The PDK used here is ASAP7 with modified .lib files: the timing, capacitance and power values were changed, while the .lef, .gds and wire RC files are unchanged. All results below are for the modified .lib, and differ from what the original PDK gives.

[src/rtl/trap_ctrl.sv]
// trap_ctrl: machine-mode trap sequencer between write-back and the CSR file.
//
// Each cycle in IDLE it weighs the synchronous exceptions of the retiring WB
// instruction against pending, enabled interrupts (MEI/MSI/MTI). It then runs
// a fixed-length trap-entry or MRET sequence: a one-cycle CSR strobe with a
// PC redirect, followed by a flush/drain window.
//
// Ports:
//   clk_i, rst_i            clock, synchronous active-high reset
//   wb_*                    retiring instruction: valid, PC, word, mem address
//   e_*, ecall_i, ebreak_i  synchronous exception sources of the WB instruction
//   mret_i                  WB instruction is MRET
//   xint_m*p_i              level interrupt pending lines
//   mstatus_mie_i, mie_i    global and per-source interrupt enables {MEI,MTI,MSI}
//   mtvec_i, mepc_i         trap vector and return address CSRs
//   kill_wb_o               combinational: squash the WB register-file write
//   csr_we_trap_o           one-cycle strobe: CSR file captures mepc/mcause/mtval
//   csr_mret_o              one-cycle strobe: CSR file restores MIE from MPIE
//   mepc_o/mcause_o/mtval_o registered trap data, held until the next trap
//   pc_redirect_o           fetch redirect strobe, target on pc_target_o
//   flush_o                 squash all in-flight instructions
//   busy_o                  sequencer is not in IDLE

module trap_ctrl #(
  parameter int unsigned FLUSH_CYCLES = 3
) (
  input  logic        clk_i,
  input  logic        rst_i,
  input  logic        wb_valid_i,
  input  logic [31:0] wb_pc_i,
  input  logic [31:0] wb_inst_i,
  input  logic [31:0] wb_mem_addr_i,
  input  logic        e_inst_addr_mis_i,
  input  logic        e_illegal_inst_i,
  input  logic        e_ld_addr_mis_i,
  input  logic        e_st_addr_mis_i,
  input  logic        ecall_i,
  input  logic        ebreak_i,
  input  logic        mret_i,
  input  logic        xint_meip_i,
  input  logic        xint_mtip_i,
  input  logic        xint_msip_i,
  input  logic        mstatus_mie_i,
  input  logic [2:0]  mie_i,
  input  logic [31:0] mtvec_i,
  input  logic [31:0] mepc_i,
  output logic        kill_wb_o,
  output logic        csr_we_trap_o,
  output logic        csr_mret_o,
  output logic [31:0] mepc_o,
  output logic [31:0] mcause_o,
  output logic [31:0] mtval_o,
  output logic        pc_redirect_o,
  output logic [31:0] pc_target_o,
  output logic        flush_o,
  output logic        busy_o
);

  localparam int unsigned XLEN   = 32;
  localparam int unsigned CODE_W = 4;
  localparam int unsigned CNT_W  = 4;

  // Drain counter start value: DRAIN lasts exactly FLUSH_CYCLES cycles.
  localparam logic [CNT_W-1:0] CNT_LOAD = CNT_W'(FLUSH_CYCLES - 1);

  // Cause codes
  localparam logic [CODE_W-1:0] C_INST_MIS = 4'd0;
  localparam logic [CODE_W-1:0] C_ILLEGAL  = 4'd2;
  localparam logic [CODE_W-1:0] C_BREAK    = 4'd3;
  localparam logic [CODE_W-1:0] C_LD_MIS   = 4'd4;
  localparam logic [CODE_W-1:0] C_ST_MIS   = 4'd6;
  localparam logic [CODE_W-1:0] C_ECALL    = 4'd11;
  localparam logic [CODE_W-1:0] C_MSI      = 4'd3;
  localparam logic [CODE_W-1:0] C_MTI      = 4'd7;
  localparam logic [CODE_W-1:0] C_MEI      = 4'd11;

  typedef enum logic [1:0] {
    S_IDLE  = 2'd0,
    S_TRAP  = 2'd1,
    S_MRET  = 2'd2,
    S_DRAIN = 2'd3
  } state_t;

  state_t             r_state;
  logic [CNT_W-1:0]   r_cnt;
  logic               r_csr_we_trap;
  logic               r_csr_mret;
  logic [XLEN-1:0]    r_mepc;
  logic [XLEN-1:0]    r_mcause;
  logic [XLEN-1:0]    r_mtval;
  logic               r_pc_redirect;
  logic [XLEN-1:0]    r_pc_target;
  logic               r_flush;
  logic               r_busy;

  logic [2:0]         w_int_vec;
  logic               w_int_p;
  logic [CODE_W-1:0]  w_int_code;
  logic               w_exc_any;
  logic [CODE_W-1:0]  w_exc_cause;
  logic [XLEN-1:0]    w_exc_tval;
  logic               w_accept;
  logic               w_take_trap;
  logic               w_take_mret;
  logic [XLEN-1:0]    w_trap_cause;
  logic [XLEN-1:0]    w_trap_tval;
  logic [XLEN-1:0]    w_vec_base;
  logic [XLEN-1:0]    w_trap_target;
  logic [XLEN-1:0]    w_mret_target;

  // Interrupt pending/enable, ordered {MEI, MTI, MSI} to line up with mie_i.
  always_comb begin
    w_int_vec  = {xint_meip_i, xint_mtip_i, xint_msip_i} & mie_i;
    w_int_p    = mstatus_mie_i & (|w_int_vec);
    w_int_code = C_MTI;
    if (w_int_vec[2]) begin
      w_int_code = C_MEI;
    end else if (w_int_vec[0]) begin
      w_int_code = C_MSI;
    end
  end

  // Synchronous exception select: first matching source wins.
  always_comb begin
    w_exc_any   = 1'b1;
    w_exc_cause = C_INST_MIS;
    w_exc_tval  = '0;
    if (e_inst_addr_mis_i) begin
      w_exc_cause = C_INST_MIS;
      w_exc_tval  = wb_pc_i;
    end else if (e_illegal_inst_i) begin
      w_exc_cause = C_ILLEGAL;
      w_exc_tval  = wb_inst_i;
    end else if (ebreak_i) begin
      w_exc_cause = C_BREAK;
      w_exc_tval  = wb_pc_i;
    end else if (ecall_i) begin
      w_exc_cause = C_ECALL;
      w_exc_tval  = '0;
    end else if (e_ld_addr_mis_i) begin
      w_exc_cause = C_LD_MIS;
      w_exc_tval  = wb_mem_addr_i;
    end else if (e_st_addr_mis_i) begin
      w_exc_cause = C_ST_MIS;
      w_exc_tval  = wb_mem_addr_i;
    end else begin
      w_exc_any   = 1'b0;
    end
  end

  // Event acceptance and trap payload; interrupts outrank exceptions, which
  // outrank MRET.
  always_comb begin
    w_accept      = (r_state == S_IDLE) & wb_valid_i;
    w_take_trap   = w_accept & (w_int_p | w_exc_any);
    w_take_mret   = w_accept & ~w_int_p & ~w_exc_any & mret_i;

    w_trap_cause  = w_int_p ? {1'b1, 27'b0, w_int_code}
                            : {1'b0, 27'b0, w_exc_cause};
    w_trap_tval   = w_int_p ? '0 : w_exc_tval;

    // Vectored mode (mtvec[1:0]==01) offsets only interrupts by 4*code.
    w_vec_base    = {mtvec_i[31:2], 2'b00};
    w_trap_target = w_vec_base;
    if (w_int_p && (mtvec_i[1:0] == 2'b01)) begin
      w_trap_target = w_vec_base + {26'b0, w_int_code, 2'b00};
    end
    w_mret_target = {mepc_i[31:2], 2'b00};
  end

  assign kill_wb_o = w_take_trap;

  // Sequencer with registered strobes and trap data.
  always_ff @(posedge clk_i) begin
    if (rst_i) begin
      r_state       <= S_IDLE;
      r_cnt         <= '0;
      r_csr_we_trap <= 1'b0;
      r_csr_mret    <= 1'b0;
      r_mepc        <= '0;
      r_mcause      <= '0;
      r_mtval       <= '0;
      r_pc_redirect <= 1'b0;
      r_pc_target   <= '0;
      r_flush       <= 1'b0;
      r_busy        <= 1'b0;
    end else begin
      case (r_state)
        S_IDLE: begin
          if (w_take_trap) begin
            r_state       <= S_TRAP;
            r_mepc        <= wb_pc_i;
            r_mcause      <= w_trap_cause;
            r_mtval       <= w_trap_tval;
            r_csr_we_trap <= 1'b1;
            r_pc_redirect <= 1'b1;
            r_pc_target   <= w_trap_target;
            r_flush       <= 1'b1;
            r_busy        <= 1'b1;
          end else if (w_take_mret) begin
            r_state       <= S_MRET;
            r_csr_mret    <= 1'b1;
            r_pc_redirect <= 1'b1;
            r_pc_target   <= w_mret_target;
            r_flush       <= 1'b1;
            r_busy        <= 1'b1;
          end
        end
        S_TRAP, S_MRET: begin
          // Strobes last one cycle; flush and busy carry on through DRAIN.
          r_state       <= S_DRAIN;
          r_cnt         <= CNT_LOAD;
          r_csr_we_trap <= 1'b0;
          r_csr_mret    <= 1'b0;
          r_pc_redirect <= 1'b0;
        end
        S_DRAIN: begin
          if (r_cnt == '0) begin
            r_state <= S_IDLE;
            r_flush <= 1'b0;
            r_busy  <= 1'b0;
          end else begin
            r_cnt <= r_cnt - CNT_W'(1);
          end
        end
        default: begin
          r_state <= S_IDLE;
        end
      endcase
    end
  end

  assign csr_we_trap_o = r_csr_we_trap;
  assign csr_mret_o    = r_csr_mret;
  assign mepc_o        = r_mepc;
  assign mcause_o      = r_mcause;
  assign mtval_o       = r_mtval;
  assign pc_redirect_o = r_pc_redirect;
  assign pc_target_o   = r_pc_target;
  assign flush_o       = r_flush;
  assign busy_o        = r_busy;

endmodule

[config.mk]
export PLATFORM = asap7
export DESIGN_NAME = trap_ctrl
export DESIGN_NICKNAME = d
export VERILOG_FILES = /design/src/rtl/trap_ctrl.sv
export SDC_FILE = /design/constraint.sdc
export NUM_CORES = 1
export LEC_CHECK = 0
export ABC_AREA = 1
export BC_NLDM_LIB_FILES = /design/modified/asap7sc7p5t_AO_RVT_FF_nldm_211120.lib /design/modified/asap7sc7p5t_INVBUF_RVT_FF_nldm_220122.lib /design/modified/asap7sc7p5t_OA_RVT_FF_nldm_211120.lib /design/modified/asap7sc7p5t_SIMPLE_RVT_FF_nldm_211120.lib /design/modified/asap7sc7p5t_SEQ_RVT_FF_nldm_220123.lib
export BUFFER_PORTS_ARGS = -buffer_cell BUFx2_ASAP7_75t_R
export CORE_UTILIZATION = 40
export CORNER = BC
export DETAILED_ROUTE_END_ITERATION = 16
export PLACE_DENSITY = 0.82
export SYNTH_ARGS = -nofsm -noshare
export SYNTH_HDL_FRONTEND = slang
export SYNTH_SLANG_ARGS = --single-unit
[constraint.sdc]
# times in ps, capacitances in fF
create_clock -name clk_i -period 121 [get_ports clk_i]
set_input_delay 24.2 -clock clk_i [delete_from_list [all_inputs] [get_ports clk_i]]
set_output_delay 24.2 -clock clk_i [all_outputs]
set_load 1 [all_outputs]
[asap7_excerpts/config.mk]
# Some lines of asap7/config.mk
# The design's config.mk overrides what is set with ?=.
export DONT_USE_CELLS          = *x1p*_ASAP7* *xp*_ASAP7*
export DONT_USE_CELLS          += SDF* ICG*
export IO_PLACER_H             ?= M4
export IO_PLACER_V             ?= M5
export MIN_ROUTING_LAYER       ?= M2
export MIN_CLK_ROUTING_LAYER   ?= M4
export MAX_ROUTING_LAYER       ?= M7
[asap7_excerpts/tech.lef]
# Some lines of asap7/lef/asap7_tech_1x_201209.lef
LAYER M1
  TYPE ROUTING ;
  DIRECTION VERTICAL ;
  PITCH 0.036 ;
  WIDTH 0.018 ;
END M1
LAYER M2
  TYPE ROUTING ;
  DIRECTION HORIZONTAL ;
  WIDTH 0.018 ;
  PITCH 0.045 0.036 ;
END M2
LAYER M3
  TYPE ROUTING ;
  DIRECTION VERTICAL ;
  PITCH 0.036 ;
  WIDTH 0.018 ;
END M3
LAYER M4
  TYPE ROUTING ;
  DIRECTION HORIZONTAL ;
  PITCH 0.048 ;
  WIDTH 0.024 ;
END M4
LAYER M5
  TYPE ROUTING ;
  DIRECTION VERTICAL ;
  PITCH 0.048 ;
  WIDTH 0.024 ;
END M5
LAYER M6
  TYPE ROUTING ;
  DIRECTION HORIZONTAL ;
  PITCH 0.064 ;
  WIDTH 0.032 ;
END M6
LAYER M7
  TYPE ROUTING ;
  DIRECTION VERTICAL ;
  PITCH 0.064 ;
  WIDTH 0.032 ;
  TYPE ROUTING ;
  DIRECTION VERTICAL ;
END M7
# Some lines of asap7/lef/asap7sc7p5t_28_R_1x_220121a.lef
SITE asap7sc7p5t
  CLASS CORE ;
  SIZE 0.054 BY 0.270 ;
END asap7sc7p5t
[asap7_excerpts/setRC.tcl]
# Some lines of asap7/setRC.tcl
# Resistance in kohm and capacitance in fF, per um of wire. Final timing uses extracted values instead.
set_layer_rc -layer M2 -resistance 4.62311E-02 -capacitance 1.84542E-01
set_layer_rc -layer M3 -resistance 3.63251E-02 -capacitance 1.53955E-01
set_layer_rc -layer M4 -resistance 2.03083E-02 -capacitance 1.89434E-01
set_layer_rc -layer M5 -resistance 1.93005E-02 -capacitance 1.71593E-01
set_layer_rc -layer M6 -resistance 1.18619E-02 -capacitance 1.76146E-01
set_layer_rc -layer M7 -resistance 1.25311E-02 -capacitance 1.47030E-01
set_wire_rc -signal -resistance 3.23151E-02 -capacitance 1.73323E-01
set_wire_rc -clock -resistance 5.13971E-02 -capacitance 1.44549E-01
[asap7_excerpts/modified/cells.lib]
/* modified .lib (not the original values) */
/* An excerpt, not the whole library; the values are the modified ones that the flow read. It holds,
   for a selection of cell families, the type with the most total area after synthesis (run 1). Some
   cells of the worst setup path after synthesis (run 1) are included. Some of that path's arcs have
   their delay table, with only the index points near the path's slews and loads. Of an arc's
   conditions, only those that set its delay on the path are kept. Further tables are examples, with
   their first few index points only. All files have the units and conditions of the first.
   Everything else is left out. */
/* /design/modified/asap7sc7p5t_AO_RVT_FF_nldm_211120.lib (modified) */
library (asap7sc7p5t_AO_RVT_FF_nldm_211120) {
  delay_model : table_lookup;
  capacitive_load_unit (1,ff);
  leakage_power_unit : "1pW";
  time_unit : "1ps";
  voltage_unit : "1V";
  input_threshold_pct_fall : 50;
  input_threshold_pct_rise : 50;
  nom_voltage : 0.77;
  output_threshold_pct_fall : 50;
  output_threshold_pct_rise : 50;
  slew_lower_threshold_pct_fall : 10;
  slew_lower_threshold_pct_rise : 10;
  slew_upper_threshold_pct_fall : 90;
  slew_upper_threshold_pct_rise : 90;
  lu_table_template (delay_template_7x7_x1) {
    variable_1 : input_net_transition;
    variable_2 : total_output_net_capacitance;
  }
  cell (AO21x1_ASAP7_75t_R) {
    area : 0.08748;
    pin (Y) {
      direction : output;
      function : "(A1 * A2) + (B)";
      timing () {
        related_pin : "B";
        timing_sense : positive_unate;
        timing_type : combinational;
        when : "(!A1 * A2)";
        cell_fall (delay_template_7x7_x1) {
          index_1 ("5, 10");
          index_2 ("0.72, 1.44");
          values ( \
            "10.4901, 12.0182", \
            "11.2705, 12.7998" \
          );
        }
      }
    }
    pin (A1) {
      direction : input;
      capacitance : 0.514607;
      rise_capacitance : 0.514607;
      fall_capacitance : 0.507626;
    }
    pin (A2) {
      direction : input;
      capacitance : 0.526364;
      rise_capacitance : 0.526364;
      fall_capacitance : 0.526221;
    }
    pin (B) {
      direction : input;
      capacitance : 0.526604;
      rise_capacitance : 0.520259;
      fall_capacitance : 0.526604;
    }
  }
  cell (AOI22x1_ASAP7_75t_R) {
    area : 0.1458;
    leakage_power () {
      value : 169.33;
    }
    pin (Y) {
      direction : output;
      function : "(!A1 * !B1) + (!A1 * !B2) + (!A2 * !B1) + (!A2 * !B2)";
    }
    pin (A1) {
      direction : input;
      capacitance : 0.995095;
      rise_capacitance : 0.995095;
      fall_capacitance : 0.980994;
    }
    pin (A2) {
      direction : input;
      capacitance : 1.10802;
      rise_capacitance : 1.10802;
      fall_capacitance : 1.10766;
    }
    pin (B1) {
      direction : input;
      capacitance : 0.915648;
      rise_capacitance : 0.915042;
      fall_capacitance : 0.915648;
    }
    pin (B2) {
      direction : input;
      capacitance : 1.0363;
      rise_capacitance : 1.02418;
      fall_capacitance : 1.0363;
    }
  }
}
/* /design/modified/asap7sc7p5t_INVBUF_RVT_FF_nldm_220122.lib (modified) */
library (asap7sc7p5t_INVBUF_RVT_FF_nldm_211120) {
  lu_table_template (delay_template_7x7_x1) {
    variable_1 : input_net_transition;
    variable_2 : total_output_net_capacitance;
  }
  cell (BUFx2_ASAP7_75t_R) {
    area : 0.0729;
    leakage_power () {
      value : 180.046;
    }
    pin (Y) {
      direction : output;
      function : "A";
    }
    pin (A) {
      direction : input;
      capacitance : 0.646287;
      rise_capacitance : 0.646287;
      fall_capacitance : 0.645911;
    }
  }
  cell (BUFx3_ASAP7_75t_R) {
    area : 0.08748;
    pin (Y) {
      direction : output;
      function : "A";
      timing () {
        related_pin : "A";
        timing_sense : positive_unate;
        timing_type : combinational;
        cell_fall (delay_template_7x7_x1) {
          index_1 ("5, 10, 20");
          index_2 ("5.76, 11.52, 23.04");
          values ( \
            "10.0663, 12.9929, 18.5294", \
            "11.0473, 13.9751, 19.5199", \
            "12.9296, 15.8651, 21.4055" \
          );
        }
      }
    }
    pin (A) {
      direction : input;
      capacitance : 0.776735;
      rise_capacitance : 0.77657;
      fall_capacitance : 0.776735;
    }
  }
  cell (INVx1_ASAP7_75t_R) {
    area : 0.04374;
    leakage_power () {
      value : 54.4691;
    }
    pin (Y) {
      direction : output;
      function : "!A";
      timing () {
        related_pin : "A";
        timing_sense : negative_unate;
        timing_type : combinational;
        cell_fall (delay_template_7x7_x1) {
          index_1 ("10, 20, 40");
          index_2 ("1.44, 2.88, 5.76");
          values ( \
            "6.82557, 9.77794, 15.4582", \
            "8.73777, 12.3487, 18.2743", \
            "11.1944, 16.0771, 23.4349" \
          );
        }
      }
    }
    pin (A) {
      direction : input;
      capacitance : 0.587996;
      rise_capacitance : 0.587963;
      fall_capacitance : 0.587996;
    }
  }
  cell (INVx3_ASAP7_75t_R) {
    area : 0.0729;
    pin (Y) {
      direction : output;
      function : "!A";
      timing () {
        related_pin : "A";
        timing_sense : negative_unate;
        timing_type : combinational;
        cell_fall (delay_template_7x7_x1) {
          index_1 ("10, 20, 40");
          index_2 ("5.76, 11.52, 23.04");
          values ( \
            "7.73909, 11.5541, 19.2807", \
            "9.94968, 14.3725, 22.0608", \
            "12.782, 18.6757, 27.6755" \
          );
        }
      }
    }
    pin (A) {
      direction : input;
      capacitance : 1.68513;
      rise_capacitance : 1.68446;
      fall_capacitance : 1.68513;
    }
  }
}
/* /design/modified/asap7sc7p5t_OA_RVT_FF_nldm_211120.lib (modified) */
library (asap7sc7p5t_OA_RVT_FF_nldm_211120) {
  lu_table_template (delay_template_7x7_x1) {
    variable_1 : input_net_transition;
    variable_2 : total_output_net_capacitance;
  }
  power_lut_template (power_template_7x7_x1) {
    variable_1 : input_transition_time;
    variable_2 : total_output_net_capacitance;
  }
  cell (OA21x2_ASAP7_75t_R) {
    area : 0.10206;
    leakage_power () {
      value : 220.211;
    }
    pin (Y) {
      direction : output;
      function : "(A1 * B) + (A2 * B)";
      timing () {
        related_pin : "A1";
        timing_sense : positive_unate;
        timing_type : combinational;
        cell_rise (delay_template_7x7_x1) {
          index_1 ("5, 10");
          index_2 ("1.44, 2.88");
          values ( \
            "8.20565, 9.53332", \
            "8.97239, 10.3004" \
          );
        }
      }
      internal_power () {
        related_pin : "B";
        when : "(!A1 * A2)";
        rise_power (power_template_7x7_x1) {
          index_1 ("5, 10, 20");
          index_2 ("1.44, 2.88, 5.76");
          values ( \
            "0.395769, 0.414084, 0.434494", \
            "0.385015, 0.402115, 0.423609", \
            "0.376346, 0.388582, 0.39612" \
          );
        }
      }
    }
    pin (A1) {
      direction : input;
      capacitance : 0.494686;
      rise_capacitance : 0.488096;
      fall_capacitance : 0.494686;
    }
    pin (A2) {
      direction : input;
      capacitance : 0.518792;
      rise_capacitance : 0.518792;
      fall_capacitance : 0.518737;
    }
    pin (B) {
      direction : input;
      capacitance : 0.509057;
      rise_capacitance : 0.509057;
      fall_capacitance : 0.503402;
    }
  }
}
/* /design/modified/asap7sc7p5t_SIMPLE_RVT_FF_nldm_211120.lib (modified) */
library (asap7sc7p5t_SIMPLE_RVT_FF_nldm_250407) {
  lu_table_template (delay_template_7x7) {
    variable_1 : input_net_transition;
    variable_2 : total_output_net_capacitance;
  }
  power_lut_template (power_template_7x7) {
    variable_1 : input_transition_time;
    variable_2 : total_output_net_capacitance;
  }
  cell (AND2x2_ASAP7_75t_R) {
    area : 0.08748;
    cell_leakage_power : 155.362;
    leakage_power () {
      value : 155.362;
    }
    pin (Y) {
      direction : output;
      function : "(A * B)";
    }
    pin (A) {
      direction : input;
      capacitance : 0.661667;
      rise_capacitance : 0.661667;
      fall_capacitance : 0.648456;
    }
    pin (B) {
      direction : input;
      capacitance : 0.675103;
      rise_capacitance : 0.674083;
      fall_capacitance : 0.675103;
    }
  }
  cell (AND3x1_ASAP7_75t_R) {
    area : 0.08748;
    pin (Y) {
      direction : output;
      function : "(A * B * C)";
      timing () {
        related_pin : "A";
        timing_sense : positive_unate;
        timing_type : combinational;
        cell_rise (delay_template_7x7) {
          index_1 ("10, 20, 40");
          index_2 ("1.44, 2.88, 5.76");
          values ( \
            "12.7387, 15.5822, 20.7064", \
            "14.3691, 17.2216, 22.3428", \
            "16.5702, 19.4963, 24.7212" \
          );
        }
      }
    }
    pin (A) {
      direction : input;
      capacitance : 0.764387;
      rise_capacitance : 0.763334;
      fall_capacitance : 0.764387;
    }
    pin (B) {
      direction : input;
      capacitance : 0.716563;
      rise_capacitance : 0.716563;
      fall_capacitance : 0.703493;
    }
    pin (C) {
      direction : input;
      capacitance : 0.755138;
      rise_capacitance : 0.755138;
      fall_capacitance : 0.741169;
    }
  }
  cell (FAx1_ASAP7_75t_R) {
    area : 0.20412;
    cell_leakage_power : 209.419;
    leakage_power () {
      value : 209.419;
    }
    pin (CON) {
      direction : output;
      function : "(!A * !B) + (!A * !CI) + (!B * !CI)";
      timing () {
        related_pin : "A";
        timing_sense : negative_unate;
        timing_type : combinational;
        cell_rise (delay_template_7x7) {
          index_1 ("5, 10, 20");
          index_2 ("0.72, 1.44");
          values ( \
            "8.84904, 11.2304", \
            "9.70225, 12.0916", \
            "11.263, 13.6522" \
          );
        }
      }
    }
    pin (SN) {
      direction : output;
      function : "(A * B * !CI) + (A * !B * CI) + (!A * B * CI) + (!A * !B * !CI)";
    }
    pin (A) {
      direction : input;
      capacitance : 1.71636;
      rise_capacitance : 1.71636;
      fall_capacitance : 1.71478;
    }
    pin (B) {
      direction : input;
      capacitance : 1.88326;
      rise_capacitance : 1.88052;
      fall_capacitance : 1.88326;
    }
    pin (CI) {
      direction : input;
      capacitance : 1.38708;
      rise_capacitance : 1.38519;
      fall_capacitance : 1.38708;
    }
  }
  cell (NAND2x1_ASAP7_75t_R) {
    area : 0.08748;
    cell_leakage_power : 154.078;
    leakage_power () {
      value : 154.078;
    }
    pin (Y) {
      direction : output;
      function : "(!A) + (!B)";
      timing () {
        related_pin : "A";
        timing_sense : negative_unate;
        timing_type : combinational;
        cell_rise (delay_template_7x7) {
          index_1 ("5, 10, 20");
          index_2 ("0.72, 1.44, 2.88");
          values ( \
            "5.42846, 6.83004, 9.55451", \
            "6.57579, 7.98574, 10.7288", \
            "8.60601, 10.2836, 13.1348" \
          );
        }
      }
    }
    pin (A) {
      direction : input;
      capacitance : 1.19767;
      rise_capacitance : 1.19767;
      fall_capacitance : 1.16029;
    }
    pin (B) {
      direction : input;
      capacitance : 1.19941;
      rise_capacitance : 1.19762;
      fall_capacitance : 1.19941;
    }
  }
  cell (NOR2x1_ASAP7_75t_R) {
    area : 0.08748;
    cell_leakage_power : 52.2951;
    leakage_power () {
      value : 52.2951;
    }
    pin (Y) {
      direction : output;
      function : "(!A * !B)";
      internal_power () {
        related_pin : "B";
        rise_power (power_template_7x7) {
          index_1 ("5, 10");
          index_2 ("0.72, 1.44, 2.88");
          values ( \
            "0.582777, 0.596245, 0.607077", \
            "0.567803, 0.578972, 0.593691" \
          );
        }
      }
    }
    pin (A) {
      direction : input;
      capacitance : 0.904235;
      rise_capacitance : 0.873783;
      fall_capacitance : 0.904235;
    }
    pin (B) {
      direction : input;
      capacitance : 0.916478;
      rise_capacitance : 0.916478;
      fall_capacitance : 0.914851;
    }
  }
  cell (NOR2x2_ASAP7_75t_R) {
    area : 0.1458;
    pin (Y) {
      direction : output;
      function : "(!A * !B)";
      timing () {
        related_pin : "A";
        timing_sense : negative_unate;
        timing_type : combinational;
        cell_rise (delay_template_7x7) {
          index_1 ("10, 20, 40");
          index_2 ("2.88, 5.76, 11.52");
          values ( \
            "6.91849, 9.53214, 14.6873", \
            "8.25937, 11.16, 16.3637", \
            "10.0741, 13.5457, 19.4683" \
          );
        }
      }
    }
    pin (A) {
      direction : input;
      capacitance : 1.7499;
      rise_capacitance : 1.69219;
      fall_capacitance : 1.7499;
    }
    pin (B) {
      direction : input;
      capacitance : 1.84806;
      rise_capacitance : 1.84806;
      fall_capacitance : 1.84456;
    }
  }
  cell (OR4x1_ASAP7_75t_R) {
    area : 0.10206;
    cell_leakage_power : 135.897;
    leakage_power () {
      value : 135.897;
    }
    pin (Y) {
      direction : output;
      function : "(A) + (B) + (C) + (D)";
      timing () {
        related_pin : "A";
        timing_sense : positive_unate;
        timing_type : combinational;
        cell_rise (delay_template_7x7) {
          index_1 ("5, 10, 20");
          index_2 ("0.72, 1.44, 2.88");
          values ( \
            "5.13524, 6.19553, 8.18402", \
            "5.86898, 6.93054, 8.92485", \
            "6.88041, 7.96314, 9.97443" \
          );
        }
      }
    }
    pin (A) {
      direction : input;
      capacitance : 0.689777;
      rise_capacitance : 0.689777;
      fall_capacitance : 0.688149;
    }
    pin (B) {
      direction : input;
      capacitance : 0.644327;
      rise_capacitance : 0.632251;
      fall_capacitance : 0.644327;
    }
    pin (C) {
      direction : input;
      capacitance : 0.642951;
      rise_capacitance : 0.629649;
      fall_capacitance : 0.642951;
    }
    pin (D) {
      direction : input;
      capacitance : 0.661965;
      rise_capacitance : 0.647504;
      fall_capacitance : 0.661965;
    }
  }
  cell (TIELOx1_ASAP7_75t_R) {
    area : 0.04374;
    cell_leakage_power : 2.48533;
    leakage_power () {
      value : 2.48533;
    }
    pin (L) {
      direction : output;
      function : "0";
    }
  }
  cell (XOR2x2_ASAP7_75t_R) {
    area : 0.16038;
    cell_leakage_power : 277.587;
    leakage_power () {
      value : 277.587;
    }
    pin (Y) {
      direction : output;
      function : "(A * !B) + (!A * B)";
      timing () {
        related_pin : "A";
        timing_sense : non_unate;
        timing_type : combinational;
        cell_rise (delay_template_7x7) {
          index_1 ("5, 10");
          index_2 ("1.44, 2.88, 5.76");
          values ( \
            "13.1437, 14.6147, 17.1188", \
            "13.9786, 15.452, 17.9556" \
          );
        }
      }
    }
    pin (A) {
      direction : input;
      capacitance : 0.806619;
      rise_capacitance : 0.744162;
      fall_capacitance : 0.806619;
    }
    pin (B) {
      direction : input;
      capacitance : 0.876209;
      rise_capacitance : 0.876209;
      fall_capacitance : 0.870912;
    }
  }
}
/* /design/modified/asap7sc7p5t_SEQ_RVT_FF_nldm_220123.lib (modified) */
library (asap7sc7p5t_SEQ_RVT_FF_nldm_220123) {
  lu_table_template (delay_template_7x7) {
    variable_1 : input_net_transition;
    variable_2 : total_output_net_capacitance;
  }
  power_lut_template (passive_power_template_7x1) {
    variable_1 : input_transition_time;
  }
  cell (DFFHQNx1_ASAP7_75t_R) {
    area : 0.2916;
    leakage_power () {
      value : 296.875;
    }
    pin (QN) {
      direction : output;
      function : "IQN";
      timing () {
        related_pin : "CLK";
        timing_sense : non_unate;
        timing_type : rising_edge;
        cell_rise (delay_template_7x7) {
          index_1 ("5, 10, 20");
          index_2 ("1.44, 2.88, 5.76");
          values ( \
            "35.2319, 40.4063, 49.067", \
            "36.6883, 41.8686, 50.5488", \
            "39.1638, 44.3372, 52.9994" \
          );
        }
      }
    }
    pin (CLK) {
      direction : input;
      capacitance : 0.459369;
      rise_capacitance : 0.455355;
      fall_capacitance : 0.459369;
      internal_power () {
        when : "(!D * !QN)";
        fall_power (passive_power_template_7x1) {
          index_1 ("5, 10, 20");
          values ( \
            "0.729938, 0.724046, 0.718802" \
          );
        }
      }
    }
    pin (D) {
      direction : input;
      capacitance : 0.546788;
      rise_capacitance : 0.546788;
      fall_capacitance : 0.544945;
    }
    ff (IQN,IQNN) {
      clocked_on : "CLK";
      next_state : "!D";
    }
  }
}
Results with the modified .lib:
* After elaboration in Yosys (flattened, before gate mapping)
Cells that the tools add are included.
** Word-level totals
- Bits in registers :: 138
- Input bits :: 177
- Logic and storage cells :: 89
** Operators by class
- $add $sub $neg :: 2
- Equal/unequal tests :: 10
- Muxes and demuxes :: 40
- Bitwise logic cells :: 10
- Reductions and logical operators :: 17
** Operators with widths (number)
- 32-bit two-way mux :: 11
- 32-bit by 6-bit adder with 32-bit output :: 1
- 4-bit two-way mux :: 6
- 2-bit AND reduction :: 6
- 1-bit two-way mux :: 11
- 2-bit inequality test, second input constant :: 5
- 3-bit two-way mux :: 3
- 1-bit one-hot mux with 2 select lines :: 4
- 4-bit one-hot mux with 2 select lines :: 1
- 2-bit nonzero test :: 4
- 1-bit bitwise AND :: 6
- 2-bit two-way mux :: 3
- 2-bit one-hot mux with 3 select lines :: 1
- 3-bit AND reduction :: 2
- 2-bit by 1-bit == test with 1-bit output, second input constant :: 2
- 2-bit == test, second input constant :: 2
- 4-bit logical NOT :: 1
- 4-bit by 1-bit subtractor with 4-bit output, second input constant :: 1
- 3-bit bitwise AND :: 1
- 3-bit inequality test, second input constant :: 1
- 3-bit OR reduction :: 1
- 2-bit logical NOT :: 1
- 1-bit inverter :: 2
- 2-bit OR reduction :: 1
- other kinds (2) :: 2

* Depth between registers and ports, before layout
Gate-level depths: netlist (run 1).
- Word-level depth :: 12
- Depth in mapped cells :: 13

* Least setup slack after synthesis (run 1)
Ideal clock, no wire load.
- Path kind :: reg-to-reg
- From :: register r_state[0]
- To :: register r_mcause[3], in the netlist mcause_o[3]
- Setup time :: 14.5 ps
- Arrival time :: 113.3 ps
- Required time :: 106.5 ps
- Path slack :: -6.7 ps
- Cell stages (with the launch flop) :: 8
- Cells stage by stage :: DFFHQNx1 > AND3x1 > INVx1 > NOR2x2 > INVx3 > BUFx3 > AO21x1 > AOI21x1
** Between the ends
- Word-level cells in the longest chain between the ends :: 4
** RTL lines
- start: declaration :: line 84 : state_t r_state;
- start signal: assignment :: line 176 : r_state <= S_IDLE;
- start signal: assignment :: line 191 : r_state <= S_TRAP;
- start signal: assignment :: line 201 : r_state <= S_MRET;
- 2-bit logical NOT (*) :: line 154, 188
- 1-bit bitwise AND :: line 154 : w_accept = (r_state == S_IDLE) & wb_valid_i;
- 1-bit bitwise AND :: line 155 : w_take_trap = w_accept & (w_int_p | w_exc_any);
- 2-bit AND reduction (no line) (*)
- end signal: assignment :: line 193 : r_mcause <= w_trap_cause;
- end: declaration :: line 89 : logic [XLEN-1:0] r_mcause;
Mark *: on every way between the ends. The rest lies on a longest branch, timed or not.
A chain may end at the register's enable or synchronous reset.

* Worst setup path after layout (run 1)
- From :: register r_state[1]
- To :: output port kill_wb_o
** Between the ends
- Word-level cells in the longest chain between the ends :: 3
** RTL lines
- 2-bit logical NOT :: line 154
- 1-bit bitwise AND :: line 154
- 1-bit bitwise AND :: line 155
- end: declaration :: line 47 : output logic kill_wb_o,
Every way passes these cells.

* Cells and area after synthesis (run 1), for the excerpt's cell types
** Cells by type
- DFFHQNx1 :: number 109, area of all instances 31.784 sq um
- OA21x2 :: number 94, area of all instances 9.594 sq um
- NOR2x1 :: number 86, area of all instances 7.523 sq um
- INVx1 :: number 147, area of all instances 6.430 sq um
- BUFx2 :: number 74, area of all instances 5.395 sq um
- AOI22x1 :: number 36, area of all instances 5.249 sq um
- NAND2x1 :: number 53, area of all instances 4.636 sq um
- AO21x1 :: number 35, area of all instances 3.062 sq um
- XOR2x2 :: number 16, area of all instances 2.566 sq um
- OR4x1 :: number 18, area of all instances 1.837 sq um
- AND2x2 :: number 16, area of all instances 1.400 sq um
- NOR2x2 :: number 5, area of all instances 0.729 sq um
- AND3x1 :: number 8, area of all instances 0.700 sq um
- BUFx3 :: number 5, area of all instances 0.437 sq um
- FAx1 :: number 1, area of all instances 0.204 sq um
- INVx3 :: number 1, area of all instances 0.073 sq um
- TIELOx1 :: number 1, area of all instances 0.044 sq um
- other types (21) :: number 200, area of all instances 22.409 sq um
- total :: number 905, area of all instances 104.072 sq um

* Slew, load and delay along the worst setup path after synthesis (run 1)
Ideal clock, no wire load.
** Launch
- Path kind :: reg-to-reg
- Launch clock arrival :: 0.0 ps
** Arcs
- DFFHQNx1 :: pins CLK -> QN, transitions rise -> rise, input transition 0.0 ps, output load 2.30 fF, cell delay 36.9 ps
- AND3x1 :: pins A -> Y, transitions rise -> rise, input transition 21.3 ps, output load 3.88 fF, cell delay 19.1 ps
- INVx1 :: pins A -> Y, transitions rise -> fall, input transition 17.4 ps, output load 1.75 fF, cell delay 9.0 ps
- NOR2x2 :: pins A -> Y, transitions fall -> rise, input transition 11.0 ps, output load 6.32 fF, cell delay 10.2 ps
- INVx3 :: pins A -> Y, transitions rise -> fall, input transition 15.3 ps, output load 5.95 fF, cell delay 9.0 ps
- BUFx3 :: pins A -> Y, transitions fall -> fall, input transition 11.4 ps, output load 7.76 fF, cell delay 12.3 ps
- AO21x1 :: pins B -> Y, transitions fall -> fall, input transition 9.8 ps, output load 0.90 fF, cell delay 11.6 ps
- AOI21x1 :: pins A2 -> Y, transitions fall -> rise, input transition 5.6 ps, output load 0.55 fF, cell delay 5.1 ps
** At the end point
- Arrival time :: 113.3 ps
- Required time :: 106.5 ps
- Path slack :: -6.7 ps

Results with the modified .lib:
==> results of run 1 <==
[synthesized netlist by cell type]
cell	number
INVx1	147
DFFHQNx1	109
OA21x2	94
NOR2x1	86
BUFx2	74
OAI21x1	64
NAND2x1	53
AOI22x1	36
AO21x1	35
AO32x1	32
INVx2	32
AOI21x1	23
OR4x1	18
AND2x2	16
XOR2x2	16
OR2x2	9
AND3x1	8
AND4x1	5
BUFx3	5
BUFx6f	5
NOR2x2	5
NOR3x1	5
OA211x2	4
XNOR2x2	4
AOI221x1	3
NAND2x2	3
NAND3x1	2
OAI22x1	2
AND5x1	1
AO22x1	1
AO22x2	1
BUFx12f	1
BUFx4f	1
FAx1	1
INVx3	1
OR2x6	1
OR5x1	1
TIELOx1	1
[registers in the layout, summed over array words and instances (netlist names)]
register,flops
busy_o,1
r_state,2
pc_redirect_o,1
r_cnt,4
csr_mret_o,1
pc_target_o,30
csr_we_trap_o,1
mepc_o,32
mcause_o,5
mtval_o,32
[power breakdown]
group          internal [mW]  leakage (nW)  switching (mW)
sequential              1.64          34.9          0.0592
combinational           1.80           133           0.937
clock                  0.401          2.73           0.527
total                   3.84           170            1.52
[routing by layer]
metal	routed length, um	track usage, %	vias up
M6	0	0	0
M1	-	-	3702
M2	984	22.9	4834
M5	115	2.88	2
M3	1380	20.2	820
M4	505	4.28	140
M7	0	0	-
[what timing repair did]
item | in CTS | in global routing
setup buffers | 6 | 24
endpoints found under the hold margin | 39 | 10
hold buffers | 39 | 10
endpoints found under the setup margin | 50 | 96
cloned | 2 | 7
gates resized for setup | 22 | 43
pin swaps | 5 | 3
[cell families (layout without fill, tap and decap cells)]
group	after synthesis	count (layout)	synth area share (%)
compound gates	295	295	32.1
fa+ha+maj	1	1	0.196
xor+xnor	20	20	3.08
flops	109	109	30.5
other cells	1	29	0.0420
simple gates	213	213	19.3
buf+inv	266	646	14.7
[worst reg2reg max path, stage delays in order, from the launching register on]
cell	delay, ps
DFFHQNx1	39
AND3x2	16
INVx2	5
NOR2x2	6
BUFx6f	7
BUFx3	9
BUFx12f	8
BUFx6f	10
BUFx12f	7
AO21x1	8
OA21x2	8
OA21x2	7
[cell type report]
class                   count  area [sq um]
well taps                 118          3.44
multi-input cells         529          57.8
clock inverters             7          1.62
repair inverters            1         0.146
inverters                 180          8.56
clock buffers               9         0.919
flip-flops and latches    109          31.8
repair buffers            449          38.2
fillers                  1224           113
tie cells                  29          1.27
[worst min-delay path by stage]
stage                start                      endpoint  slack (ps)  depth (start not counted)
3_3_place_gp    mepc_i[23]  pc_target_o[23]$_SDFFE_PP0P_          30                          3
5_1_grt        wb_pc_i[20]       mepc_o[20]$_SDFFE_PP0P_         0.3                          3
4_1_cts          mepc_i[6]   pc_target_o[6]$_SDFFE_PP0P_         0.1                          3
6_report       wb_pc_i[20]       mepc_o[20]$_SDFFE_PP0P_           2                          3
2_1_floorplan   mepc_i[23]  pc_target_o[23]$_SDFFE_PP0P_          22                          2
3_5_place_dp    mepc_i[23]  pc_target_o[23]$_SDFFE_PP0P_          30                          3
[through the flow]
stage	total power, mW	utilization (%)
after floorplan	3.33	-
after global placement	3.97	51.2
after detailed placement	3.98	51.2
after CTS	5.00	53.8
after global routing	5.49	56.1
final	5.36	56.1
==> flow_summary.yaml, run 1 <==
status:
  outcome: "finished with violations"
  violations: "negative setup slack"
cells_and_area:
  area_growth_pct: 38.1
  fin_cells: 1431
  stdcell_area_sq_um: 144
  post_route_cells_drive_above_1_share_pct: 51.0
  final_nets: 1486
  layout_common_cells: "BUFx2 (327), INVx1 (143), DFFHQNx1 (109)"
  final_common_cell: "BUFx2"
  diodes: 0
worst_setup_path:
  r2r_cells: 11
  crit_cells: 6
  critPathSlowestCell: "DFFHQNx1"
  end_kind: "output pin"
  worstSetupPathType: "register to output pin"
  r2r_setup_slack_ps: -15
  r2r-end: "pc_target_o[21]$_SDFFE_PP0P_"
  path_cells: "AND3x2, INVx2, NOR2x2, BUFx6f, BUFx6f, BUFx6f"
  critPathTopFamily: "flip-flops"
  crit_end: "kill_wb_o"
  worstPathArrival_ps: 117
  worst-path-buf-inv: 4
  reg2reg_from: "r_state[1]$_SDFFE_PP0P_"
  required_ps: 97
  crit_start: "r_state[1]$_SDFFE_PP0P_"
  critPathLaunchType: "register"
  crit_fanout: 2
  slowest_delay_ps: 39
  cp_common_cell: "BUFx6f"
power_and_ir_drop:
  p_per_area_nw_per_um2: 37300
  vdd_drop_max_uv: 13200
  leakagePower_nw: 170
clocking:
  path_clk_slew_ps: 19
  clk_latency_ps: 31
  clock-sinks: 109
  cts_tree: "done"
  htree_levels: 3
  clock-root-buffer: "BUFx4"
  cts_inserted_buffers: 9
  clockBufferDepth: 2
routing:
  drtPass1Iterations: 4
  drc: 0
  drt_iter0_drc: 169
  dr_total_vias: 9498
  viasPerCell: 6.64
  wire_per_inst_um: 2.09
  ant_nets: 0
  drt-total-wl_um: 2980
synth:
  yosys_register_bits: 109
  synth_area_sq_um: 104
  yosysTopAreaCell: "DFFHQNx1"
  synth_top_area_share_pct: 30.5
  syn_inst: 905
  ys_warn_count: 1
  synth_area_leaders: "DFFHQNx1 (31%), OA21x2 (9.2%), NOR2x1 (7.2%)"
  yosys.cell_types.count: 38
  seq_area_frac_synth_pct: 30.5
  syn_avg_cell_area_sq_um: 0.115
sta:
  max-slew-margin-rel_pct: 85.7
  drv_slew: 0
  timing.setup.tns_ps: -656
  hold_viol_final: 0
  rsz0062_at_grt: "true"
  post-route-min-period_ps: 142
  setup-violations-final: 61
  final.period_utilization_pct: 117
  whs_ps: 1.79
  fin_ws_ps: -20.6
  fmax_mhz: 7060
  clock_skew_ps: 2.24
  timing_worst_slew_pin_value_ps: 45.8
die:
  io_pins: 311
  die-area_sq_um: 329
  die_h_um: 18.1
  start_util_pct: 40.6
  coreArea_sq_um: 256
  die_w_um: 18.1
  num_rows: 59
hold_path:
  hold_path_class: "primary input to register"
global_routing:
  track_usage_pct: 10.3
  grt_pass1_vias: 8821
  grt_max_degree: 34
  grt_pass1_wl_um: 4340
  grt-ovfl-total: 0
placement:
  dp.cells: 1329
  place_hpwl_um: 2280
  dpl_worst_slack_ps: -20.8
  placed_area_sq_um: 131
  gp_congestion: 0.560
  io_buffers: 279
job:
  maxCapViolations: 0
Note: power is estimated with default switching activity, not from simulation.
==> run 2: changes to the inputs <==
--- a/config.mk
+++ b/config.mk
@@ -12,6 +12,7 @@
 export CORNER = BC
 export DETAILED_ROUTE_END_ITERATION = 16
 export PLACE_DENSITY = 0.82
+export REMOVE_ABC_BUFFERS = 1
 export SYNTH_ARGS = -nofsm -noshare
 export SYNTH_HDL_FRONTEND = slang
 export SYNTH_SLANG_ARGS = --single-unit
Results with the modified .lib:
==> run 2 against run 1 <==
Against the previous run: the flow still finishes with violations (negative setup slack); core utilization up 0.49 points; sequential power barely moved; total power increased by 0.32%; final area rose by 0.88%; critical path depth decreased by 1; routed wire length grew 6.7%; setup slack gained 4.0 ps; non-clock buffer count did not move; hold slack gained 0.14 ps; clock skew is 0.062 ps higher; largest power group unchanged.
==> flow_summary.yaml, run 2 (synthesized netlist as in run 1, its figures left out) <==
worst_setup_path:
  worst-path-buf-inv: 3
  critPathSlowestCell: "DFFHQNx1"
  worstSetupPathType: "register to output pin"
  slowest_delay_ps: 39
  cp_common_cell: "BUFx6f"
  required_ps: 97
  worstPathArrival_ps: 113
  r2r_setup_slack_ps: -14
  crit_fanout: 2
  critPathLaunchType: "register"
  r2r_cells: 10
  end_kind: "output pin"
  critPathTopFamily: "flip-flops"
  path_cells: "AND3x2, INVx2, NOR2x2, BUFx6f, BUFx6f"
  crit_cells: 5
sta:
  fin_ws_ps: -16.7
  clock_skew_ps: 2.30
  setup-violations-final: 99
  timing_worst_slew_pin_value_ps: 58.1
  fmax_mhz: 7260
  max-slew-margin-rel_pct: 81.9
  whs_ps: 1.93
  final.period_utilization_pct: 114
  rsz0062_at_grt: "true"
  hold_viol_final: 0
  drv_slew: 0
  post-route-min-period_ps: 138
cells_and_area:
  fillers: 1271
  layout_common_cells: "BUFx2 (320), INVx1 (143), DFFHQNx1 (109)"
  final_nets: 1486
  final_common_cell: "BUFx2"
  final_core_util_pct: 56.6
  post_route_cells_drive_above_1_share_pct: 53.1
  area_growth_pct: 39.3
  diodes: 0
routing:
  dr_total_vias: 9702
  viasPerCell: 6.78
  ant_nets: 0
  drt-total-wl_um: 3180
  wire_per_inst_um: 2.22
  drtPass1Iterations: 3
  drt_iter0_drc: 162
  drc: 0
clocking:
  clock-sinks: 109
  path_clk_slew_ps: 15
  htree_levels: 3
  clock-root-buffer: "BUFx4"
  cts_tree: "done"
  clk_latency_ps: 30
  cts_inserted_buffers: 9
  clockBufferDepth: 2
die:
  start_util_pct: 40.6
  die-area_sq_um: 329
  die_w_um: 18.1
  die_h_um: 18.1
  coreArea_sq_um: 256
  num_rows: 59
  io_pins: 311
power_and_ir_drop:
  p_per_area_nw_per_um2: 37100
  vdd_drop_max_uv: 13700
  leakagePower_nw: 172
global_routing:
  grt-ovfl-total: 0
  grt_pass1_vias: 8838
  track_usage_pct: 10.8
  grt_max_degree: 38
  grt_pass1_wl_um: 4510
placement:
  io_buffers: 279
  place_hpwl_um: 2400
  gp_congestion: 0.553
status:
  outcome: "finished with violations"
  violations: "negative setup slack"
hold_path:
  hold_path_class: "primary input to register"
  min_path_cells: 4
job:
  maxCapViolations: 0
-- run 2: cell types whose count changed in the layout (fill, tap and decap cells not counted), sizes merged --
cell	previous run	this run
BUF	458	459
CKINVDC	4	1
INV	184	186
-- run 2: cell type report --
cell class                 instances  area [sq um]  area share [%]
inverter                         180          8.62            5.94
clock inverter                     6         0.787           0.543
tap                              118          3.44            2.37
multi-input combinational        529          59.3            40.9
timing repair inverter             1        0.0875          0.0603
sequential                       109          31.8            21.9
tie                               29          1.27           0.875
clock buffer                      10          1.09           0.754
timing repair buffer             449          38.6            26.6
-- run 2: final timing paths --
path                          startpoint                            to
max              r_state[1]$_SDFFE_PP0P_                     kill_wb_o
min                          mtvec_i[27]  pc_target_o[27]$_SDFFE_PP0P_
max reg2reg      r_state[1]$_SDFFE_PP0P_   pc_target_o[4]$_SDFFE_PP0P_
min reg2reg  pc_target_o[8]$_SDFFE_PP0P_   pc_target_o[8]$_SDFFE_PP0P_
-- run 2: what timing repair did --
action,CTS,global route
resized for setup,13,105
hold buffers,40,2
gates cloned,0,9
pin swaps,3,71
setup endpoints to repair,88,100
setup buffers,7,20
endpoints found under the hold margin,40,2
-- run 2: metal layers --
layer  up-vias  global-route usage (%)  routed length, um
M3         814                    21.1               1460
M7           -                       0                  0
M1        3702                       -                  -
M5           0                    2.49                103
M2        5065                    24.6               1070
M4         121                    4.76                555
M6           0                       0                  0
-- run 2: per-stage QoR --
step                power [mW]  worst slack [ps]  instances  instance area [sq um]  TNS (ps)
floorplan                 3.12              -123        847                   98.4     -9966
global placement          3.97             -18.4       1338                    131     -1360
detailed placement        3.99             -20.0       1338                    131     -1524
CTS                       4.96             -16.5       1401                    137      -172
global route              5.51             -21.4       1431                    145      -996
finish                    5.38             -16.7       1431                    145      -661
-- run 2: worst register-to-register path: stages (launching register included) --
cell      delay, ps
DFFHQNx1         39
AND3x2           17
INVx2             6
NOR2x2            6
BUFx3             8
BUFx6f            9
BUFx6f           10
BUFx12f           8
OAI21x1           4
AO21x1           12
AOI221x1          8
-- run 2: report_power, final --
group,leakage [nW],internal (mW),switching (mW)
registers,34.9,1.64,0.0595
logic,135,1.82,0.973
clock network,2.47,0.415,0.472
==> run 3: changes to the inputs <==
--- a/config.mk
+++ b/config.mk
@@ -7,7 +7,7 @@
 export LEC_CHECK = 0
 export ABC_AREA = 1
 export BC_NLDM_LIB_FILES = /design/modified/asap7sc7p5t_AO_RVT_FF_nldm_211120.lib /design/modified/asap7sc7p5t_INVBUF_RVT_FF_nldm_220122.lib /design/modified/asap7sc7p5t_OA_RVT_FF_nldm_211120.lib /design/modified/asap7sc7p5t_SIMPLE_RVT_FF_nldm_211120.lib /design/modified/asap7sc7p5t_SEQ_RVT_FF_nldm_220123.lib
-export BUFFER_PORTS_ARGS = -buffer_cell BUFx2_ASAP7_75t_R
+export BUFFER_PORTS_ARGS = -buffer_cell BUFx4_ASAP7_75t_R
 export CORE_UTILIZATION = 40
 export CORNER = BC
 export DETAILED_ROUTE_END_ITERATION = 16
Results with the modified .lib:
==> run 3 against run 2 <==
Against the previous run: the run still ends with negative setup slack unresolved; critical endpoint unchanged; core utilization grew 1.9 points; sequential power hardly changed; flip-flop and latch count is the same; register-to-register slack is essentially flat; first-iteration DRC count fell by 22%; largest cell class unchanged; clock power hardly changed; count of clock-buffer cells in the layout unchanged; routed wire length is 1.2% lower; global-route usage barely moved; die area stayed put; sequential share of layout area down 0.72 points.
==> flow_summary.yaml, run 3 (synthesized netlist as in run 1, its figures left out) <==
placement:
  dpl_worst_slack_ps: -20.9
  dp.cells: 1338
  gp_congestion: 0.556
  place_hpwl_um: 2430
  io_buffers: 279
worst_setup_path:
  worstPathArrival_ps: 112
  worstSetupPathType: "register to output pin"
  critPathLaunchType: "register"
  end_kind: "output pin"
  crit_fanout: 2
  required_ps: 97
cells_and_area:
  fillers: 1290
  final_nets: 1478
  fin_cells: 1422
  diodes: 0
  layout_common_cells: "BUFx4 (287), INVx1 (143), DFFHQNx1 (109)"
  final_common_cell: "BUFx4"
  area_growth_pct: 44.0
  post_route_cells_drive_above_1_share_pct: 50.3
sta:
  post-route-min-period_ps: 136
  setup-violations-final: 61
  rsz0062_at_grt: "true"
  clock_skew_ps: 2.70
  hold_viol_final: 0
  final.period_utilization_pct: 112
  timing_worst_slew_pin_value_ps: 61.8
  drv_slew: 0
  fin_ws_ps: -15.0
  max-slew-margin-rel_pct: 80.7
  fmax_mhz: 7350
clocking:
  htree_levels: 3
  clock-root-buffer: "BUFx4"
  clockBufferDepth: 2
  path_clk_slew_ps: 15
  cts_inserted_buffers: 9
  clk_latency_ps: 30
  clock-sinks: 109
  cts_tree: "done"
routing:
  viasPerCell: 6.66
  drtPass1Iterations: 4
  wire_per_inst_um: 2.21
  drt_iter0_drc: 127
  dr_total_vias: 9464
  ant_nets: 0
  drc: 0
  drt-total-wl_um: 3150
die:
  die-area_sq_um: 329
  die_w_um: 18.1
  coreArea_sq_um: 256
  num_rows: 59
  start_util_pct: 40.6
  io_pins: 311
  die_h_um: 18.1
global_routing:
  grt_max_degree: 36
  track_usage_pct: 10.8
  grt_pass1_vias: 8752
  grt-ovfl-total: 0
  grt_pass1_wl_um: 4520
power_and_ir_drop:
  p_per_area_nw_per_um2: 37100
  leakagePower_nw: 186
  vdd_drop_max_uv: 13500
  power_mw: 5.56
status:
  violations: "negative setup slack"
  outcome: "finished with violations"
job:
  maxCapViolations: 0
hold_path:
  hold_path_class: "primary input to register"
-- run 3: changes by cell type in the layout (fill, tap and decap cells not counted), moves of 3 or more --
cell,previous run,this run
NOR2x1,55,84
BUFx12f,12,6
BUFx2,320,38
NOR2x2,36,7
BUFx4,10,287
BUFx4f,0,3
-- run 3: report_power, final --
part	total (mW)	leakage [nW]	switching [mW]	internal, mW
Combinational	2.97	149	0.926	2.04
Clock	0.890	2.47	0.476	0.414
Sequential	1.70	34.9	0.0603	1.64
Total	5.56	186	1.46	4.10
-- run 3: metal layers --
layer / wire [um] / global-route usage [%] / vias up / part of all wire [%]
M1: - / - / 3685 / -
M2: 1100 / 24.9 / 4909 / 35
M3: 1420 / 20.7 / 756 / 45
M4: 535 / 5.42 / 114 / 17
M5: 93 / 2.18 / 0 / 3.0
M6: 0 / 0 / 0 / 0
M7: 0 / 0 / - / 0
-- run 3: final timing paths --
path	cells past startpoint	slack [ps]	startpoint	end
setup / recovery	5	-15	r_state[1]$_SDFFE_PP0P_	kill_wb_o
hold / removal	3	1	mepc_i[10]	pc_target_o[10]$_SDFFE_PP0P_
setup reg to reg	10	-14	r_state[1]$_SDFFE_PP0P_	pc_target_o[11]$_SDFFE_PP0P_
hold reg to reg	2	36	pc_redirect_o$_SDFFE_PP0P_	pc_redirect_o$_SDFFE_PP0P_
-- run 3: layout make-up --
class	count	area (sq um)	share of cell area, %
Tap cell	118	3.44	2.30
Tie cell	29	1.27	0.846
Clock buffer	10	1.09	0.729
Multi-Input combinational cell	529	57.7	38.5
Timing Repair Buffer	442	45.3	30.2
Clock inverter	5	0.758	0.506
Sequential cell	109	31.8	21.2
Inverter	180	8.56	5.71
-- run 3: worst max-delay path, stage by stage (launching register included) --
cell,delay [ps]
DFFHQNx1,39
AND3x1,15
INVx2,6
NOR2x2,6
BUFx6f,7
BUFx6f,6
-- run 3: repair_timing --
item                       4_1_cts  5_1_grt
hold endpoints to repair        33        4
pin swaps                        3       22
gates cloned                     1        9
gates resized for setup         11       54
setup buffers                    3       22
setup endpoints to repair       43       95
hold buffers                    33        4
-- run 3: through the flow --
stage | instance area, sq um | hold slack (ps) | utilization, % | TNS, ps
floorplan | 98.4 | 18.0 | - | -9966
CTS | 145 | 0.142 | 56.5 | -84.4
global route | 150 | 0.129 | 58.5 | -627
finish | 150 | 1.15 | 58.5 | -352
detailed placement | 140 | 33.3 | 54.6 | -1621
global placement | 140 | 33.1 | 54.6 | -1480
